$ cat src/rtl/mem_arbiter_if.sv
// Bus bundle between the arbiter, the datapath request ports and the single-ported RAM.
// slave is the arbiter's view; master is the environment (datapath, control unit, RAM).
interface mem_arbiter_if;
  logic        halt;
  logic        iREN;
  logic [31:0] iaddr;
  logic [31:0] iload;
  logic        ihit;
  logic        dREN;
  logic        dWEN;
  logic [31:0] daddr;
  logic [31:0] dstore;
  logic [31:0] dload;
  logic        dhit;
  logic        ram_REN;
  logic        ram_WEN;
  logic [31:0] ram_addr;
  logic [31:0] ram_store;
  logic [31:0] ram_load;
  logic        ram_ready;
  logic        busy;
  logic        err;

  modport slave (
    input  halt, iREN, iaddr, dREN, dWEN, daddr, dstore, ram_load, ram_ready,
    output iload, ihit, dload, dhit, ram_REN, ram_WEN, ram_addr, ram_store, busy, err
  );

  modport master (
    output halt, iREN, iaddr, dREN, dWEN, daddr, dstore, ram_load, ram_ready,
    input  iload, ihit, dload, dhit, ram_REN, ram_WEN, ram_addr, ram_store, busy, err
  );
endinterface

$ cat src/rtl/mem_arbiter.sv
// Sequential fetch/data arbiter for a single-ported RAM: one registered access in flight,
// data before fetch, one-cycle hit pulses and a sticky watchdog trap for a silent RAM.
module mem_arbiter #(
  parameter int TIMEOUT = 255,
  parameter int CNT_W   = 8
) (
  input  logic          CLK,
  input  logic          RST,
  mem_arbiter_if.slave  bus
);

  typedef enum logic [1:0] {IDLE, IREQ, DREQ, ERR} state_t;

  state_t            state_q, state_d;
  logic [CNT_W-1:0]  cnt_q, cnt_d;
  logic              ram_ren_q, ram_ren_d;
  logic              ram_wen_q, ram_wen_d;
  logic [31:0]       ram_addr_q, ram_addr_d;
  logic [31:0]       ram_store_q, ram_store_d;
  logic [31:0]       iload_q, iload_d;
  logic [31:0]       dload_q, dload_d;
  logic              ihit_q, ihit_d;
  logic              dhit_q, dhit_d;
  logic              busy_q, busy_d;
  logic              err_q, err_d;
  logic              wait_expired;

  // The current cycle is the TIMEOUT-th cycle the access has waited.
  assign wait_expired = ({1'b0, cnt_q} + (CNT_W+1)'(1)) == (CNT_W+1)'(TIMEOUT);

  always_comb begin
    state_d     = state_q;
    cnt_d       = cnt_q;
    ram_ren_d   = ram_ren_q;
    ram_wen_d   = ram_wen_q;
    ram_addr_d  = ram_addr_q;
    ram_store_d = ram_store_q;
    iload_d     = iload_q;
    dload_d     = dload_q;
    ihit_d      = 1'b0;
    dhit_d      = 1'b0;
    err_d       = err_q;

    unique case (state_q)
      IDLE: begin
        // The hit cycle is a dead cycle so the requester can retire its request.
        if (!ihit_q && !dhit_q) begin
          if (bus.dWEN) begin
            state_d     = DREQ;
            ram_addr_d  = bus.daddr;
            ram_store_d = bus.dstore;
            ram_wen_d   = 1'b1;
            ram_ren_d   = 1'b0;
            cnt_d       = '0;
          end else if (bus.dREN) begin
            state_d     = DREQ;
            ram_addr_d  = bus.daddr;
            ram_ren_d   = 1'b1;
            ram_wen_d   = 1'b0;
            cnt_d       = '0;
          end else if (bus.iREN && !bus.halt) begin
            state_d     = IREQ;
            ram_addr_d  = bus.iaddr;
            ram_ren_d   = 1'b1;
            ram_wen_d   = 1'b0;
            cnt_d       = '0;
          end
        end
      end

      IREQ, DREQ: begin
        if (bus.ram_ready) begin
          state_d   = IDLE;
          ram_ren_d = 1'b0;
          ram_wen_d = 1'b0;
          cnt_d     = '0;
          if (state_q == IREQ) begin
            ihit_d  = 1'b1;
            iload_d = bus.ram_load;
          end else begin
            dhit_d = 1'b1;
            if (!ram_wen_q) dload_d = bus.ram_load;
          end
        end else if (wait_expired) begin
          state_d   = ERR;
          ram_ren_d = 1'b0;
          ram_wen_d = 1'b0;
          cnt_d     = '0;
          err_d     = 1'b1;
        end else begin
          cnt_d = cnt_q + CNT_W'(1);
        end
      end

      ERR: begin
        ram_ren_d = 1'b0;
        ram_wen_d = 1'b0;
        err_d     = 1'b1;
      end

      default: state_d = IDLE;
    endcase

    busy_d = (state_d == IREQ) || (state_d == DREQ);
  end

  always_ff @(posedge CLK) begin
    if (RST) begin
      state_q     <= IDLE;
      cnt_q       <= '0;
      ram_ren_q   <= 1'b0;
      ram_wen_q   <= 1'b0;
      ram_addr_q  <= '0;
      ram_store_q <= '0;
      iload_q     <= '0;
      dload_q     <= '0;
      ihit_q      <= 1'b0;
      dhit_q      <= 1'b0;
      busy_q      <= 1'b0;
      err_q       <= 1'b0;
    end else begin
      state_q     <= state_d;
      cnt_q       <= cnt_d;
      ram_ren_q   <= ram_ren_d;
      ram_wen_q   <= ram_wen_d;
      ram_addr_q  <= ram_addr_d;
      ram_store_q <= ram_store_d;
      iload_q     <= iload_d;
      dload_q     <= dload_d;
      ihit_q      <= ihit_d;
      dhit_q      <= dhit_d;
      busy_q      <= busy_d;
      err_q       <= err_d;
    end
  end

  assign bus.ram_REN   = ram_ren_q;
  assign bus.ram_WEN   = ram_wen_q;
  assign bus.ram_addr  = ram_addr_q;
  assign bus.ram_store = ram_store_q;
  assign bus.iload     = iload_q;
  assign bus.dload     = dload_q;
  assign bus.ihit      = ihit_q;
  assign bus.dhit      = dhit_q;
  assign bus.busy      = busy_q;
  assign bus.err       = err_q;

endmodule

$ cat src/flat_wrapper.sv
// flat-port wrapper written by rule: the top's interface ports become plain ports
module mem_arbiter_flat 
#(
  parameter int TIMEOUT = 255,
  parameter int CNT_W   = 8
)
  (CLK, RST, bus_halt, bus_iREN, bus_iaddr, bus_dREN, bus_dWEN, bus_daddr, bus_dstore, bus_ram_load, bus_ram_ready, bus_iload, bus_ihit, bus_dload, bus_dhit, bus_ram_REN, bus_ram_WEN, bus_ram_addr, bus_ram_store, bus_busy, bus_err);
  mem_arbiter_if bus_i ();
  input  logic CLK;
  input  logic RST;
  input wire logic [$bits(bus_i.halt)-1:0] bus_halt;
  input wire logic [$bits(bus_i.iREN)-1:0] bus_iREN;
  input wire logic [$bits(bus_i.iaddr)-1:0] bus_iaddr;
  input wire logic [$bits(bus_i.dREN)-1:0] bus_dREN;
  input wire logic [$bits(bus_i.dWEN)-1:0] bus_dWEN;
  input wire logic [$bits(bus_i.daddr)-1:0] bus_daddr;
  input wire logic [$bits(bus_i.dstore)-1:0] bus_dstore;
  input wire logic [$bits(bus_i.ram_load)-1:0] bus_ram_load;
  input wire logic [$bits(bus_i.ram_ready)-1:0] bus_ram_ready;
  output wire logic [$bits(bus_i.iload)-1:0] bus_iload;
  output wire logic [$bits(bus_i.ihit)-1:0] bus_ihit;
  output wire logic [$bits(bus_i.dload)-1:0] bus_dload;
  output wire logic [$bits(bus_i.dhit)-1:0] bus_dhit;
  output wire logic [$bits(bus_i.ram_REN)-1:0] bus_ram_REN;
  output wire logic [$bits(bus_i.ram_WEN)-1:0] bus_ram_WEN;
  output wire logic [$bits(bus_i.ram_addr)-1:0] bus_ram_addr;
  output wire logic [$bits(bus_i.ram_store)-1:0] bus_ram_store;
  output wire logic [$bits(bus_i.busy)-1:0] bus_busy;
  output wire logic [$bits(bus_i.err)-1:0] bus_err;
  assign bus_i.halt = bus_halt;
  assign bus_i.iREN = bus_iREN;
  assign bus_i.iaddr = bus_iaddr;
  assign bus_i.dREN = bus_dREN;
  assign bus_i.dWEN = bus_dWEN;
  assign bus_i.daddr = bus_daddr;
  assign bus_i.dstore = bus_dstore;
  assign bus_i.ram_load = bus_ram_load;
  assign bus_i.ram_ready = bus_ram_ready;
  assign bus_iload = bus_i.iload;
  assign bus_ihit = bus_i.ihit;
  assign bus_dload = bus_i.dload;
  assign bus_dhit = bus_i.dhit;
  assign bus_ram_REN = bus_i.ram_REN;
  assign bus_ram_WEN = bus_i.ram_WEN;
  assign bus_ram_addr = bus_i.ram_addr;
  assign bus_ram_store = bus_i.ram_store;
  assign bus_busy = bus_i.busy;
  assign bus_err = bus_i.err;
  mem_arbiter #(.TIMEOUT(TIMEOUT), .CNT_W(CNT_W)) u_core (.CLK(CLK), .RST(RST), .bus(bus_i));
endmodule
$ cat config.mk
export PLATFORM = ihp-sg13g2
export DESIGN_NAME = mem_arbiter_flat
export DESIGN_NICKNAME = d
export VERILOG_FILES = /design/src/rtl/mem_arbiter_if.sv /design/src/rtl/mem_arbiter.sv /design/src/flat_wrapper.sv
export SDC_FILE = /design/constraint.sdc
export NUM_CORES = 1
export LEC_CHECK = 0
export BUFFER_PORTS_ARGS = -buffer_cell sg13g2_buf_2
export CAP_MARGIN = 0
export CORE_MARGIN = 22
export CORE_UTILIZATION = 51
export CTS_CLUSTER_SIZE = 8
export DETAILED_ROUTE_END_ITERATION = 8
export HOLD_SLACK_MARGIN = 0.02
export MAX_ROUTING_LAYER = Metal4
export PLACE_DENSITY = 0.82
export SYNTH_ARGS = -nofsm -noshare
export SYNTH_HDL_FRONTEND = slang
export SYNTH_SLANG_ARGS = --single-unit
$ cat constraint.sdc
create_clock -name CLK -period 1.6 [get_ports CLK]
set_clock_uncertainty 0.2 [all_clocks]
set_input_delay 0.4 -clock CLK [delete_from_list [all_inputs] [get_ports CLK]]
set_output_delay 0.4 -clock CLK [all_outputs]
set_load 0.01 [all_outputs]
# Yosys cells after proc, flatten, opt, wreduce, memory -nomap -nowiden
# Cells that the tools add are included.
# W data, S select, Z words.
[word_totals]
ff_bits = 144
latch_bits = 0
ram_bits = 0
romBits = 0
in_bits = 135
output_inout_bits = 134
word_cells = 82
n_memories = 0
[classes]
n_addsub = 2
n_mul = 0
div_mod_pow = 0
magnitude_cmp = 0
n_eq_ne = 11
shift = 0
muxes = 34
n_bitwise = 4
reduce_logical = 19
[ops]
columns = ["operator", "n"]
rows = [
  ["$mux W32", 3],
  ["$mux W8", 6],
  ["$reduce_and A3 Y1", 6],
  ["$pmux W8 S2", 1],
  ["$mux W1", 14],
  ["$mux W2", 6],
  ["$add A8 B1 Y9 const B", 1],
  ["$eq A9 B8 Y1 const B", 1],
  ["$add A8 B1 Y8 const B", 1],
  ["$eq A2 B2 Y1 const B", 3],
  ["$pmux W1 S3", 2],
  ["$eq A2 B1 Y1 const B", 2],
  ["$ne A2 B1 Y1 const B", 2],
  ["$ne A4 B3 Y1 const B", 1],
  ["$not A1 Y1", 4],
  ["$pmux W2 S2", 1],
  ["$reduce_and A4 Y1", 1],
  ["$reduce_bool A2 Y1", 2],
  ["$logic_not A1 Y1", 3],
  ["$ne A3 B2 Y1 const B", 1],
  ["$reduce_bool A3 Y1", 1],
  ["$reduce_or A3 Y1", 1],
  ["$logic_and A1 B1 Y1", 2],
  ["$logic_not A2 Y1", 1],
  ["4 further kinds", 4],
]

# Logic depth before layout (Yosys ltp)
[logic_depth]
word_depth = 9
depth_mapped = 9
ltp_nobuf = 5

# Worst setup path after synthesis
# Ideal clock, no wire load.
[synth_timing]
kind = "input-to-reg"
from = "input port bus_dREN"
to = "register u_core.cnt_q[2]"
setup_time_ns = 0.122
t_arrival_ns = 1.168
slack_ns = 0.110
stages = 7
path_buffers = 2
path_cell_list = "or2_1 -> buf_4 -> o21ai_1 -> a221oi_1 -> or3_1 -> buf_8 -> a21oi_2"
[synth_between]
elab_chain_cells = 4
[synth_rtl]
columns = ["element", "line_no", "text"]
rows = [
  ["from (decl)", "flat_wrapper.sv:14", "input wire logic [$bits(bus_i.dREN)-1:0] bus_dREN;"],
  ["$mux W8", "mem_arbiter.sv:55", "end else if (bus.dREN) begin"],
  ["$mux W8", "mem_arbiter.sv:48", "if (bus.dWEN) begin"],
  ["$mux W8", "mem_arbiter.sv:47", "if (!ihit_q && !dhit_q) begin"],
  ["$pmux W8 S2", "mem_arbiter.sv:44", "unique case (state_q)"],
  ["to (signal assigned)", "mem_arbiter.sv:123", "cnt_q <= cnt_d;"],
  ["to (decl)", "mem_arbiter.sv:15", "logic [CNT_W-1:0] cnt_q, cnt_d;"],
]
# Parallel ways exist; a longest one is shown, timed or not. The select of a mux whose other input is x is not followed.
# A chain may end at the register's enable or synchronous reset.

# Final worst setup path
[layout_timing]
from = "register u_core.state_q[0]"
to = "register u_core.dload_q[18] (netlist: u_core.bus.dload[18])"
[layout_between]
elab_chain_cells = 3
[layout_rtl]
columns = ["element", "line_no", "text"]
rows = [
  ["from (decl)", "mem_arbiter.sv:14", "state_t state_q, state_d;"],
  ["from (signal assigned)", "mem_arbiter.sv:122", "state_q <= state_d;"],
  ["$eq A2 B2 Y1 / $eq A2 B1 Y1 (equally long branches)", "mem_arbiter.sv:44, mem_arbiter.sv:77", ""],
  ["$reduce_or A2 Y1 / $not A1 Y1 (equally long branches)", "--", ""],
  ["$reduce_and A4 Y1 (no line) (*)", "--", ""],
  ["to (signal assigned)", "mem_arbiter.sv:129", "dload_q <= dload_d;"],
  ["to (decl)", "mem_arbiter.sv:21", "logic [31:0] dload_q, dload_d;"],
]
# Mark *: on every way between the ends. The rest lies on a longest branch, timed or not.

==> impl_metrics.prom <==
# TYPE chip_impl_metric gauge
chip_impl_metric{name="dieHeight",unit="um"} 199
chip_impl_metric{name="initial_antenna_violation_count",unit=""} 0
chip_impl_metric{name="metal4_length",unit="um"} 2140
chip_impl_metric{name="final_hold_viol_count",unit=""} 0
chip_impl_metric{name="dp.cells",unit=""} 1194
chip_impl_metric{name="row_count",unit=""} 40
chip_impl_metric{name="yosys_warnings",unit=""} 1
chip_impl_metric{name="max_clock_freq",unit="GHz"} 0.687
chip_impl_info{name="crit_type",value="flop to flop"} 1
chip_impl_metric{name="period_share",unit=""} 0.910
chip_impl_metric{name="clock_insertion_delay_at_the_later_pin_of_the_skew_report",unit="ps"} 370
chip_impl_metric{name="groute.usage.overall",unit=""} 0.162
chip_impl_info{name="r2r_end",value="u_core.bus.dload[18]$_SDFFE_PP0P_"} 1
chip_impl_metric{name="grt_max_degree",unit=""} 17
chip_impl_metric{name="synth-simple-area-share",unit=""} 0.209
chip_impl_metric{name="multiplexer_share_of_the_synthesized_area",unit=""} 0.00148
chip_impl_metric{name="final-seq-area",unit="um^2"} 7050
chip_impl_metric{name="area_growth",unit="%"} 51.8
chip_impl_info{name="failed_checks",value="fanout limit"} 1
chip_impl_metric{name="cp_data_arrival_time",unit="ps"} 1490
chip_impl_metric{name="internal-power",unit="W"} 0.00855
chip_impl_metric{name="regToRegSetupSlack",unit="ps"} 140
chip_impl_metric{name="timing.final.max_slew_violations",unit=""} 0
chip_impl_metric{name="switching_power",unit="W"} 0.00189
chip_impl_metric{name="pins_over_their_fanout_limit",unit=""} 1
chip_impl_metric{name="dr.first_iter.drc_count",unit=""} 476
chip_impl_metric{name="clockBufferDepth",unit=""} 3
chip_impl_metric{name="r2r.worst_path.cells",unit=""} 6
chip_impl_info{name="hold_path.startpoint",value="bus_dstore[9]"} 1
chip_impl_metric{name="final_net_count",unit=""} 1446
chip_impl_info{name="grt_setup_unrepaired",value="no"} 1
chip_impl_metric{name="number_of_vias_per_cell_after_detailed_routing",unit=""} 5.36
chip_impl_metric{name="num_tap_cells",unit=""} 0
chip_impl_info{name="worst_flop_to_flop_path_startpoint",value="u_core.state_q[0]$_SDFF_PP0_"} 1
chip_impl_metric{name="portBuffers",unit=""} 268
chip_impl_metric{name="htreeDepth",unit=""} 5
chip_impl_metric{name="route.antenna.remaining_nets",unit=""} 0
chip_impl_info{name="ctsRootBufferMaster",value="buf_8"} 1
chip_impl_metric{name="syn-cell-area",unit="um^2"} 12300
chip_impl_metric{name="avgSynthCellArea",unit="um^2"} 16.5
chip_impl_info{name="type_of_element_launching_the_critical_path",value="flop"} 1
chip_impl_metric{name="power.static_leakage",unit="nW"} 465
chip_impl_metric{name="ys_seq_area_frac",unit=""} 0.574
chip_impl_info{name="holdCritPathClass",value="input port to flop"} 1
chip_impl_metric{name="finalNonFillerCells",unit=""} 1325
chip_impl_info{name="synth_comb_area_leader",value="simple AND/OR/NAND/NOR gates"} 1
chip_impl_metric{name="hpwlAfterDp",unit="um"} 25400
chip_impl_metric{name="detailed_routed_wire_length_on_metal3",unit="um"} 14900
chip_impl_metric{name="drt-pass1-iter-count",unit=""} 4
chip_impl_metric{name="drt_wl_total",unit="um"} 34900
chip_impl_metric{name="wl_per_cell",unit="um"} 26.4
chip_impl_metric{name="fillerInstances",unit=""} 885
chip_impl_metric{name="worst_slew_pin_slew",unit="ps"} 308
chip_impl_metric{name="netSwitchingFraction",unit=""} 0.181
chip_impl_metric{name="multi_input_area",unit="um^2"} 4530
chip_impl_metric{name="ioPinCount",unit=""} 269
chip_impl_metric{name="slew_hr",unit=""} 0.877
chip_impl_metric{name="worst_ir_drop_vdd",unit="mV"} 14.3
chip_impl_metric{name="netlist-cell-type-count",unit=""} 31
chip_impl_metric{name="layout-drive-gt1-share",unit=""} 0.290
chip_impl_metric{name="cts_made_buffers",unit=""} 49
chip_impl_metric{name="cp_data_required_time",unit="ps"} 1640
chip_impl_info{name="clock_tree_from_tritoncts",value="built"} 1
chip_impl_metric{name="post_synth_xor_area_fraction",unit=""} 0.00118
chip_impl_metric{name="num_antenna_cells",unit=""} 0
chip_impl_metric{name="layout_min_cycle_time",unit="ps"} 1460
chip_impl_info{name="critical_path.endpoint_type",value="flop"} 1
chip_impl_metric{name="critical_path_peak_fanout",unit=""} 8
chip_impl_metric{name="routabilityCongestion",unit=""} 0.748
chip_impl_metric{name="synth_seq_cells",unit=""} 144
chip_impl_metric{name="design_area",unit="um^2"} 18700
chip_impl_metric{name="die_extent_in_x",unit="um"} 199
chip_impl_metric{name="numClockSinks",unit=""} 144
chip_impl_metric{name="clkTransAtPathRegs",unit="ps"} 20
chip_impl_metric{name="p_comb_frac",unit=""} 0.093
chip_impl_metric{name="compound_cell_area_share_of_the_yosys_netlist",unit=""} 0.156
chip_impl_metric{name="post_dp_cell_area",unit="um^2"} 16000
chip_impl_metric{name="dieArea",unit="um^2"} 39700
chip_impl_metric{name="area_inside_the_core_boundary",unit="um^2"} 23400
chip_impl_metric{name="grt_pass1_vias",unit=""} 7249
chip_impl_metric{name="start_util",unit=""} 0.524
chip_impl_metric{name="overflow",unit=""} 0
chip_impl_metric{name="max_cap_violations",unit=""} 0
chip_impl_metric{name="power_frac_clock",unit=""} 0.411
chip_impl_metric{name="grt_pass1_wl",unit="um"} 52100
chip_impl_metric{name="via_count",unit=""} 7099
chip_impl_metric{name="pwr-share-seq",unit=""} 0.495
chip_impl_metric{name="finalSetupViolations",unit=""} 0
chip_impl_info{name="run_status",value="finished, violations left"} 1
chip_impl_metric{name="holdWs",unit="ps"} 52.0
chip_impl_metric{name="synthCells",unit=""} 744
chip_impl_metric{name="detail_route.wirelength.metal2",unit="um"} 17900
chip_impl_metric{name="drc_errors",unit=""} 0
chip_impl_info{name="hold_end",value="u_core.bus.ram_store[9]$_SDFFE_PP0P_"} 1
chip_impl_metric{name="hold_path_depth",unit=""} 3
chip_impl_metric{name="power.density_cell_area",unit="nW/um^2"} 560
## cells by family after synthesis
group,Yosys count
buffers and inverters,65
DFF,144
muxes,1
AOI/OAI and AO/OA,194
and+or+nand+nor,338
other,1
xor gates and xnor gates,1
## repair_timing
item / 4_1_cts / 5_1_grt
resized for setup: 0 / 1
setup buffers: 0 / 3
setup endpoints to repair: 0 / 13
hold buffers: 63 / 0
hold endpoints to repair: 90 / 0
## synthesized netlist by cell type
| master | count | area (um^2) |
|---|---|---|
| nand2_1 | 263 | 1910 |
| a21oi_1 | 150 | 1360 |
| dfrbpq_1 | 144 | 7050 |
| nor2_1 | 38 | 276 |
| a21oi_2 | 26 | 377 |
| buf_1 | 25 | 181 |
| buf_2 | 17 | 154 |
| o21ai_1 | 13 | 118 |
| buf_8 | 10 | 236 |
| buf_4 | 7 | 102 |
| nand3_1 | 7 | 63.5 |
| inv_1 | 6 | 32.7 |
| or2_1 | 6 | 54.4 |
| or3_1 | 5 | 63.5 |
| and2_1 | 3 | 27.2 |
| nor2_2 | 3 | 32.7 |
| a21o_1 | 2 | 25.4 |
| a22oi_1 | 2 | 21.7 |
| nand2b_1 | 2 | 18.1 |
| nand3b_1 | 2 | 25.4 |
| nand4_1 | 2 | 21.8 |
| nor2b_1 | 2 | 18.1 |
| a221oi_1 | 1 | 14.5 |
| and3_2 | 1 | 12.7 |
| mux2_1 | 1 | 18.1 |
| nand2_2 | 1 | 10.9 |
| nor3_1 | 1 | 9.07 |
| nor4_1 | 1 | 10.9 |
| nor4_2 | 1 | 21.8 |
| tiehi | 1 | 7.26 |
| xnor2_1 | 1 | 14.5 |
## flip-flops by register name, summed over array words and instances (netlist names)
| name | flops |
|---|---|
| u_core.bus.ram_WEN | 1 |
| u_core.bus.ram_store | 32 |
| u_core.bus.busy | 1 |
| u_core.state_q | 2 |
| u_core.bus.ihit | 1 |
| u_core.bus.ram_addr | 32 |
| u_core.bus.ram_REN | 1 |
| u_core.bus.err | 1 |
| u_core.bus.dload | 32 |
| u_core.bus.dhit | 1 |
| u_core.cnt_q | 8 |
| u_core.bus.iload | 32 |
## critical path, cell delays in order, from the launching register on
cell and delay, ps:
dfrbpq_1 240, nand2b_1 170, or2_1 180, or2_2 210, buf_2 160, nand2_1 70
a21oi_1 90
## worst max path at each step
stage | to | cells past startpoint | slack, ps | from
final | u_core.bus.dload[18]$_SDFFE_PP0P_ | 6 | 140 | u_core.state_q[0]$_SDFF_PP0_
after global routing | u_core.cnt_q[1]$_SDFFE_PP0P_ | 6 | 60 | u_core.cnt_q[1]$_SDFFE_PP0P_
after CTS | u_core.bus.ram_store[29]$_SDFFE_PP0P_ | 7 | 70 | u_core.state_q[0]$_SDFF_PP0_
after detailed placement | u_core.cnt_q[5]$_SDFFE_PP0P_ | 6 | -20 | bus_dWEN
after global placement | u_core.cnt_q[6]$_SDFFE_PP0P_ | 6 | 10 | bus_dWEN
after floorplan | u_core.cnt_q[2]$_SDFFE_PP0P_ | 7 | 110 | bus_dREN
## cells in the final DEF, fill, tap and decap left out, types with 22 or more instances in the layout
cell             n
nor2_1          38
dfrbpq_1       144
nand2_1        263
tiehi          144
a21oi_2         26
buf_2          291
inv_1           22
buf_1           67
buf_8           43
dlygate4sd3_1   63
a21oi_1        150
## cell type report
class | count | area share
clock buffers | 49 | 0.0806
tie cells | 144 | 0.0560
clock inverters | 16 | 0.00467
multi-input cells | 534 | 0.243
repair buffers | 432 | 0.236
flip-flops and latches | 144 | 0.378
inverters | 6 | 0.00175
## metal layers
metal	part of all wire	GRT usage
Metal2	0.51	0.301
Metal3	0.43	0.173
Metal4	0.061	0.00848
Metal5	0	-
## metrics by stage
stage,util,TNS (ps),total power [W],setup slack (ps)
after CTS,0.794,0,0.0104,74.8
after global placement,0.682,0,0.00602,14.5
after global routing,0.796,0,0.0108,58.2
final,0.796,0,0.0104,144
after detailed placement,0.682,-88.2,0.00604,-15.5
after floorplan,-,0,0.00565,110
## power by group through the flow
stage	logic [W]	clock network [W]	registers, W
detailed placement	0.000833	0	0.00521
CTS	0.000936	0.00432	0.00517
global route	0.00106	0.00451	0.00518
floorplan	0.000418	0	0.00523
global placement	0.000818	0	0.00520
finish	0.000975	0.00430	0.00517
Note: power is estimated with default switching activity, not from simulation.
